File: src/rtl/adder_tree_seq_ctrl_pkg.sv
// Shared types and default sizing for the adder tree sequencer.
`timescale 1ns/1ps
package adder_tree_seq_ctrl_pkg;

   // Sequencer states.
   typedef enum logic [1:0] {
      ST_IDLE  = 2'd0,
      ST_ISSUE = 2'd1,
      ST_DRAIN = 2'd2,
      ST_DONE  = 2'd3
   } state_e;

   localparam int DEF_ROW_W    = 4;
   localparam int DEF_SUM_W    = 12;
   localparam int DEF_PIPE_LAT = 3;

   // At most 2^row_w - 1 sums of sum_w bits each, so sum_w + row_w bits never overflow.
   function automatic int acc_w(input int sum_w, input int row_w);
      return sum_w + row_w;
   endfunction

endpackage

File: src/rtl/adder_tree_lat_tracker.sv
// Follows each row read through the bank read and adder tree pipeline, and counts the sums returned.
`timescale 1ns/1ps
module adder_tree_lat_tracker
   import adder_tree_seq_ctrl_pkg::*;
#(
   parameter int PIPE_LAT = DEF_PIPE_LAT,
   parameter int ROW_W    = DEF_ROW_W
) (
   input  logic             clk,
   input  logic             rst_n,
   input  logic             clr,
   input  logic             rd_en,
   output logic             tail_valid,
   output logic [ROW_W-1:0] ret_cnt
);

   logic [PIPE_LAT-1:0] vld_q, vld_d;
   logic [ROW_W-1:0]    ret_cnt_q, ret_cnt_d;

   // Shift the read strobe toward the tail, and count each sum as it leaves the pipeline.
   always_comb begin
      // NOTE: give every signal a default before any branch; otherwise a path that skips it infers a latch.
      vld_d     = vld_q;
      ret_cnt_d = ret_cnt_q;
      vld_d[0]  = rd_en;
      for (int i = 1; i < PIPE_LAT; i++) vld_d[i] = vld_q[i-1];
      if (vld_q[PIPE_LAT-1]) ret_cnt_d = ret_cnt_q + ROW_W'(1);
      if (clr) begin
         vld_d     = '0;
         ret_cnt_d = '0;
      end
   end

   // Pipeline and counter state.
   always_ff @(posedge clk or negedge rst_n) begin
      if (!rst_n) begin
         vld_q     <= '0;
         ret_cnt_q <= '0;
      end else begin
         // NOTE: use non-blocking assignments in clocked blocks so every flop samples pre-edge values.
         vld_q     <= vld_d;
         ret_cnt_q <= ret_cnt_d;
      end
   end

   assign tail_valid = vld_q[PIPE_LAT-1];
   assign ret_cnt    = ret_cnt_q;

endmodule

File: src/rtl/adder_tree_seq_ctrl.sv
// Issues a job of row reads to the bank memory, accumulates the returned adder tree sums, and
// presents the total on a valid/ready port.
`timescale 1ns/1ps
module adder_tree_seq_ctrl
   import adder_tree_seq_ctrl_pkg::*;
#(
   parameter  int ROW_W    = DEF_ROW_W,
   parameter  int SUM_W    = DEF_SUM_W,
   parameter  int PIPE_LAT = DEF_PIPE_LAT,
   localparam int ACC_W    = acc_w(SUM_W, ROW_W)
) (
   input  logic             clk,
   input  logic             rst_n,
   input  logic             start,
   input  logic [ROW_W-1:0] num_rows,
   input  logic [ROW_W-1:0] base_addr,
   output logic             busy,
   output logic             rd_en,
   output logic [ROW_W-1:0] rd_addr,
   input  logic [SUM_W-1:0] tree_sum,
   output logic [ACC_W-1:0] res_data,
   output logic             res_valid,
   input  logic             res_ready
);

   state_e           state_q, state_d;
   logic [ROW_W-1:0] num_rows_q, num_rows_d;
   logic [ROW_W-1:0] addr_q, addr_d;
   logic [ROW_W-1:0] issued_q, issued_d;
   logic [ACC_W-1:0] acc_q, acc_d;
   logic [ACC_W-1:0] res_data_q, res_data_d;
   logic             clr;
   logic             tail_valid;
   logic [ROW_W-1:0] ret_cnt;

   adder_tree_lat_tracker #(
      .PIPE_LAT (PIPE_LAT),
      .ROW_W    (ROW_W)
   ) u_lat_tracker (
      .clk        (clk),
      .rst_n      (rst_n),
      .clr        (clr),
      .rd_en      (rd_en),
      .tail_valid (tail_valid),
      .ret_cnt    (ret_cnt)
   );

   // Next-state logic: job launch, back-to-back row issue, drain of in-flight sums, result hold.
   always_comb begin
      state_d    = state_q;
      num_rows_d = num_rows_q;
      addr_d     = addr_q;
      issued_d   = issued_q;
      acc_d      = acc_q;
      res_data_d = res_data_q;
      clr        = 1'b0;
      if (tail_valid) acc_d = acc_q + ACC_W'(tree_sum);
      case (state_q)
         ST_IDLE: begin
            if (start) begin
               clr        = 1'b1;
               acc_d      = '0;
               num_rows_d = num_rows;
               addr_d     = base_addr;
               issued_d   = '0;
               if (num_rows != '0) begin
                  state_d = ST_ISSUE;
               end else begin
                  state_d    = ST_DONE;
                  res_data_d = '0;
               end
            end
         end
         ST_ISSUE: begin
            addr_d   = addr_q + ROW_W'(1);   // wraps modulo 2^ROW_W
            issued_d = issued_q + ROW_W'(1);
            if (issued_q == num_rows_q - ROW_W'(1)) state_d = ST_DRAIN;
         end
         ST_DRAIN: begin
            // The final sum always arrives here, since it comes at least one cycle after the last read.
            if (tail_valid && (ret_cnt + ROW_W'(1) == num_rows_q)) begin
               state_d    = ST_DONE;
               res_data_d = acc_d;
            end
         end
         ST_DONE: begin
            if (res_ready) state_d = ST_IDLE;
         end
         default: state_d = ST_IDLE;
      endcase
   end

   // State, job and accumulator registers.
   always_ff @(posedge clk or negedge rst_n) begin
      if (!rst_n) begin
         state_q    <= ST_IDLE;
         num_rows_q <= '0;
         addr_q     <= '0;
         issued_q   <= '0;
         acc_q      <= '0;
         res_data_q <= '0;
      end else begin
         state_q    <= state_d;
         num_rows_q <= num_rows_d;
         addr_q     <= addr_d;
         issued_q   <= issued_d;
         acc_q      <= acc_d;
         res_data_q <= res_data_d;
      end
   end

   assign busy      = (state_q != ST_IDLE);
   assign rd_en     = (state_q == ST_ISSUE);
   assign rd_addr   = addr_q;
   assign res_valid = (state_q == ST_DONE);
   assign res_data  = res_data_q;

endmodule

File: config.mk
export PLATFORM = ihp-sg13g2
export DESIGN_NAME = adder_tree_seq_ctrl
export DESIGN_NICKNAME = d
export VERILOG_FILES = /design/src/rtl/adder_tree_seq_ctrl_pkg.sv /design/src/rtl/adder_tree_lat_tracker.sv /design/src/rtl/adder_tree_seq_ctrl.sv
export SDC_FILE = /design/constraint.sdc
export NUM_CORES = 1
export LEC_CHECK = 0
export BUFFER_PORTS_ARGS = -buffer_cell sg13g2_buf_4
export CORE_AREA = 18 18 143 146
export DETAILED_ROUTE_END_ITERATION = 8
export DIE_AREA = 0 0 161 164
export PLACE_DENSITY = 0.67
export SLEW_MARGIN = 20
export SYNTH_ARGS = -nofsm -noshare
export SYNTH_HDL_FRONTEND = slang
export SYNTH_SLANG_ARGS = --single-unit
File: constraint.sdc
create_clock -name clk -period 3.3 [get_ports clk]
set_clock_uncertainty 0.15 [all_clocks]
set_input_delay 0 -clock clk [delete_from_list [all_inputs] [get_ports clk]]
set_output_delay 0 -clock clk [all_outputs]
set_load 0.01 [all_outputs]
==> flow_metrics.tcl, run 1 <==
set metrics [dict create \
    rows 33 \
    critPathCaptureType "register" \
    htreeDepth 3 \
    ys_seq_area_frac 0.423 \
    final_area_um2 7350 \
    arrival_ns 2.45 \
    first_pass_iters 4 \
    synth-seq-cells 53 \
    rsz0062_at_grt "no" \
    worstSetupPathType "register to register" \
    vias 2978 \
    min_from "tree_sum[8]" \
    status "complete, no violations" \
    die_area_um2 26400 \
    clock_latency_ns 0.24 \
    min_delay_path_depth 4 \
    drv_slew 0 \
    io_pins 47 \
    syn_nets 433 \
    drt-initial-drc-count 143 \
    ctsResizeCount 0 \
    min_period_over_period 0.749 \
    antenna_found_initial 0 \
    synth_top_area_share 0.423 \
    critPathLaunchType "register" \
    setup_tns_ns 0 \
    path_max_fanout 8 \
    max_freq_ghz 0.404 \
    cts_root_buffer "buf_4" \
    drc 0 \
    finalWorstSetupSlack_ns 0.828 \
    grt_max_degree 9 \
    slowest_stage "dlygate4sd3_1" \
    grt_remaining_overflow 0 \
    clk_path_buf_depth 2 \
    worstMarginPinSlew_ns 0.334 \
    worstPathCellList "buf_1 > nand3_1 > xnor2_1 > nand3_1 > nor3_2 > buf_1 > nand4_1 > a21oi_1 > dlygate4sd3_1 > nand3b_1 > dlygate4sd3_1" \
    grt_pass1_vias 3124 \
    gp_congestion 0.477 \
    leakagePower_nw 557 \
    multi_input_area_um2 3190 \
    tap_cells 0 \
    dr_wl_metal3_mm 5.27 \
    placement.io_buffers 46 \
    fin_nets 514 \
    placed_cells 451 \
    clkTransAtPathRegs_ns 0.05 \
    power_mw 2.24 \
    ant_nets 0 \
    grt_usage 0.0622 \
    r2r_start "u_lat_tracker.ret_cnt[0]" \
    r2r_end "res_data[9]" \
    ir_worst_vdd_v 0.00445 \
    synth_most_common_cell "dfrbpq_1" \
    synth_flop_cell "dfrbpq_1" \
    drv_fanout 0 \
    relSlewSlack 0.867 \
    cts_sinks 53 \
    wl_mm 11.8 \
    critPathLaunch "u_lat_tracker.ret_cnt[0]" \
    regArea_um2 2600 \
    syn2layout_area_growth_pct 19.5 \
    die_w_um 161 \
    place_area_um2 6740 \
    place_ws_ns 1.42 \
    synth_area_um2 6150 \
    wl_metal2_mm 6.31 \
    core_um2 15500 \
    final_cell_count_no_fill 491 \
    yosys.area.top_type "dfrbpq_1" \
    setup_viol 0 \
    crit_end "res_data[9]" \
    yosys-top-cells-area "dfrbpq_1 42%, o21ai_1 5.9%, nand2_1 4.5%, nor2_1 4.1%, xnor2_1 4.0%" \
    synthTopCellsByCount "53 x dfrbpq_1, 40 x o21ai_1, 38 x nand2_1, 35 x nor2_1, 24 x buf_1" \
    hp-class "primary input to register" \
    yosys_warnings 1 \
    post_drt_via_cell_ratio 6.07 \
    antenna_cells 0 \
    cts_buffers 9 \
    reg2reg_depth 11 \
    nFillCells 909 \
    postSynthCellCount 409 \
    synthDistinctLibCells 30 \
    finalCriticalPeriod_ns 2.47 \
    r2r_slack_ns 0.83 \
    wl_metal4_um 218 \
    cts_tree "built" \
    maxCapViolCount 0 \
    synth.avg_cell_area_um2 15.0 \
    cp_slowest_stage_delay_ns 0.38 \
    layout-drive-gt1-share 0.124 \
    cp.required_ns 3.27 \
    start_util 0.396 \
    wire_per_inst_um 24.0 \
    p_per_area_nw_per_um2 305 \
    die_y_um 164 \
    hold_viol 0 \
    grt_pass1_wl_mm 19.3 \
    hpwl_mm 9.05 \
]
## kinds of logic (layout without fill, tap and decap cells)
logic type | count (synthesis) | after routing | share of synthesized area
AND/OR/NAND/NOR | 178 | 178 | 0.260
AO/OA/AOI/OAI | 91 | 91 | 0.156
XOR/XNOR | 30 | 30 | 0.0709
buffers and inverters | 46 | 128 | 0.0582
multiplexers | 11 | 11 | 0.0325
flip-flops | 53 | 53 | 0.423
## power breakdown
part / internal, mW / total [mW] / switching [mW]
Combinational: 0.375 / 0.759 / 0.384
Clock: 0.103 / 0.246 / 0.142
Sequential: 1.11 / 1.23 / 0.128
Total: 1.58 / 2.24 / 0.655
## registers in the layout (all words and copies together) (netlist names)
name	count
acc_q	16
res_data	16
issued_q	4
num_rows_q	4
rd_addr	4
u_lat_tracker.ret_cnt	4
u_lat_tracker.vld_q	3
state_q	2
## per-layer routing
metal   global-route usage  part of all wire  vias up
Metal1                   -                 -     1611
Metal2               0.158              0.53     1324
Metal3              0.0973              0.45       43
Metal4             0.00123             0.018        0
Metal5                   0                 0        -
## stage by stage
| stage | hold slack [ns] | util |
|---|---|---|
| 2_1_floorplan | -0.0544 | - |
| 3_3_place_gp | 0.0103 | 0.435 |
| 3_5_place_dp | 0.0126 | 0.435 |
| 4_1_cts | 0.00500 | 0.474 |
| 5_1_grt | 0.0252 | 0.474 |
| 6_report | 0.0225 | 0.474 |
## worst max-delay path: cells and delay by family (launching register included)
kind | cells | cell delay (ns)
AO/OA/AOI/OAI | 1 | 0.09
buffers and inverters | 4 | 1.11
flip-flops | 1 | 0.20
AND/OR/NAND/NOR | 5 | 0.70
XOR/XNOR | 1 | 0.09
## worst min path at each step
stage             endpoint  slack, ns
2_1_floorplan     acc_q[0]      -0.05
3_3_place_gp    rd_addr[1]       0.01
3_5_place_dp    rd_addr[1]       0.01
4_1_cts        res_data[8]      0.005
5_1_grt        res_data[8]       0.03
6_report       res_data[8]       0.02
## layout by cell type (no fill, tap or decap), types with 7 or more instances in the layout
| cell | instances |
|---|---|
| xnor2_1 | 17 |
| a221oi_1 | 9 |
| nand2_1 | 38 |
| nand4_1 | 9 |
| o21ai_1 | 40 |
| or2_1 | 11 |
| nand3b_1 | 7 |
| inv_1 | 13 |
| a21oi_1 | 17 |
| dfrbpq_1 | 53 |
| nand2b_1 | 14 |
| nor2_1 | 35 |
| xor2_1 | 13 |
| buf_4 | 55 |
| nor3_1 | 10 |
| a22oi_1 | 8 |
| nor2b_1 | 7 |
| and2_1 | 12 |
| buf_1 | 32 |
| nand3_1 | 16 |
| a21o_1 | 13 |
| and3_1 | 8 |
| dlygate4sd3_1 | 28 |
| mux2_1 | 11 |
## repair_timing
| action | CTS | global route |
|---|---|---|
| setup buffers | 0 | 0 |
| endpoints found under the setup margin | 0 | 0 |
| hold buffers | 28 | 0 |
| hold endpoints to repair | 35 | 0 |
## final cells by class
type / instances / share of cell area
Clock buffer: 9 / 0.0178
Clock inverter: 3 / 0.00222
Inverter: 10 / 0.00741
Timing Repair Buffer: 106 / 0.185
Sequential cell: 53 / 0.353
Multi-Input combinational cell: 310 / 0.434
Power figures use the tool's default switching activity.
==> run 2, diff against run 1 <==
Settings changed: PLACE_DENSITY 0.67 to 0.69.
Clock period 3.3 ns to 2.21 ns, I/O delays scaled along.
==> run 2 against run 1 <==
Routed wire length shrank 0.26%. Highest routed layer unchanged. Largest power group unchanged. Largest cell class unchanged. Sequential share of layout area did not move. Critical endpoint is now rd_addr[3]. Final cell count up 0.20%. Hold slack gained 0.032 ns.
==> flow_metrics.tcl, run 2 (synthesized netlist as in run 1, its figures left out) <==
set metrics [dict create \
    maxCapViolCount 0 \
    clk_path_buf_depth 2 \
    cts_sinks 53 \
    combPwrFrac 0.345 \
    grt_pass1_vias 3142 \
    relSlewSlack 0.849 \
    antenna_cells 0 \
    setup_tns_ns 0 \
    die_w_um 161 \
    wl_mm 11.8 \
    antenna_found_initial 0 \
    pwr-share-clk 0.110 \
    cp.required_ns 2.19 \
    post-route-util 0.474 \
    htreeDepth 3 \
    critPathLaunch "state_q[1]" \
    p_sw_frac 0.293 \
    place_area_um2 6760 \
    arrival_ns 1.89 \
    drv_slew 0 \
    min_from "tree_sum[9]" \
    critPathLaunchType "register" \
    p_seq_frac 0.545 \
    core_um2 15500 \
    nFillCells 926 \
    worstSetupPathType "register to register" \
    rows 33 \
    hold_ws_ns 0.0548 \
    start_util 0.396 \
    layout_common_cells "55 x buf_4, 53 x dfrbpq_1, 40 x o21ai_1, 38 x nand2_1, 35 x nor2_1" \
    min_delay_path_depth 5 \
    critPathCaptureType "register" \
    leakagePower_nw 550 \
    path_max_fanout 7 \
    drt-initial-drc-count 138 \
    hold_viol 0 \
    cts_tree "built" \
    grt_max_degree 9 \
    drc 0 \
    min_period_over_period 0.866 \
    clock_latency_ns 0.25 \
    grt_remaining_overflow 0 \
    first_pass_iters 4 \
    postCtsSetupBuffers 0 \
    fin_nets 515 \
    ant_nets 0 \
    cts_buffers 9 \
    max_freq_ghz 0.523 \
    clkTransAtPathRegs_ns 0.05 \
    gp_congestion 0.488 \
    rsz0062_at_grt "no" \
    io_pins 47 \
    syn2layout_area_growth_pct 19.5 \
    die_y_um 164 \
    drv_fanout 0 \
    post_drt_via_cell_ratio 6.26 \
    p_switching_uw 986 \
    die_area_um2 26400 \
    mostFrequentLayoutCell "buf_4" \
    placement.io_buffers 46 \
    ctsResizeCount 0 \
    status "complete, no violations" \
    hp-class "primary input to register" \
    setup_viol 0 \
    p_per_area_nw_per_um2 458 \
    worstMarginPinSlew_ns 0.380 \
    final_area_um2 7350 \
    cts_root_buffer "buf_4" \
    r2r_start "state_q[1]" \
    p_int_mw 2.38 \
    hpwl_mm 8.93 \
    finalCriticalPeriod_ns 1.91 \
    tap_cells 0 \
    wire_per_inst_um 23.9 \
    layout-drive-gt1-share 0.126 \
    ir_worst_vdd_v 0.00617 \
    grt_pass1_wl_mm 19.5 \
    grt_usage 0.0636 \
    reg2reg_depth 8 \
    vias 3081 \
]
run 2: cell types whose count changed in the layout (fill, tap and decap cells not counted), sizes merged:
cell,before,now
buf,87,89
dlygate4sd3,28,27
run 2: final timing paths:
| check | slack, ns | endpoint |
|---|---|---|
| hold / removal | 0.05 | res_data[9] |
| setup reg to reg | 0.30 | rd_addr[3] |
| setup / recovery | 0.30 | rd_addr[3] |
| min in group asynchronous | 0.17 | res_data[7] |
| max in group asynchronous | 1.19 | issued_q[1] |
| hold reg to reg | 0.11 | u_lat_tracker.vld_q[1] |
run 2: final cells by class:
| type | instances | area, um^2 | share of cell area |
|---|---|---|---|
| Multi-Input combinational cell | 310 | 3190 | 0.434 |
| Timing Repair Buffer | 107 | 1360 | 0.185 |
| Clock buffer | 9 | 131 | 0.0178 |
| Sequential cell | 53 | 2600 | 0.353 |
| Clock inverter | 3 | 16.3 | 0.00222 |
| Inverter | 10 | 54.4 | 0.00741 |
run 2: metrics by stage:
step	setup slack, ns	std cells	power (mW)
2_1_floorplan	0.730	409	2.59
3_3_place_gp	0.393	453	2.88
3_5_place_dp	0.389	453	2.91
4_1_cts	0.277	492	3.37
5_1_grt	0.146	492	3.58
6_report	0.297	492	3.37
run 2: per-layer routing:
metal	global-route usage	routed length, um	vias up
Metal1	-	-	1609
Metal2	0.158	6050	1423
Metal3	0.103	5490	49
Metal4	0	231	0
Metal5	0	0	-
run 2: timing repair:
item	CTS	global route
setup endpoints to repair	0	0
hold buffers	27	0
hold endpoints to repair	38	0
run 2: power by group through the flow:
stage	clock network (mW)	registers, mW	logic (mW)
CTS	0.382	1.83	1.16
finish	0.371	1.84	1.16
global placement	0	1.84	1.04
global route	0.416	1.87	1.29
floorplan	0	1.76	0.839
detailed placement	0	1.85	1.06
run 2: critical path, cell delays in order (launching register included):
cell           delay [ns]
dfrbpq_1             0.20
buf_1                0.13
nor2b_1              0.29
and3_1               0.24
and2_1               0.16
nand2_1              0.07
o21ai_1              0.05
a221oi_1             0.10
dlygate4sd3_1        0.41
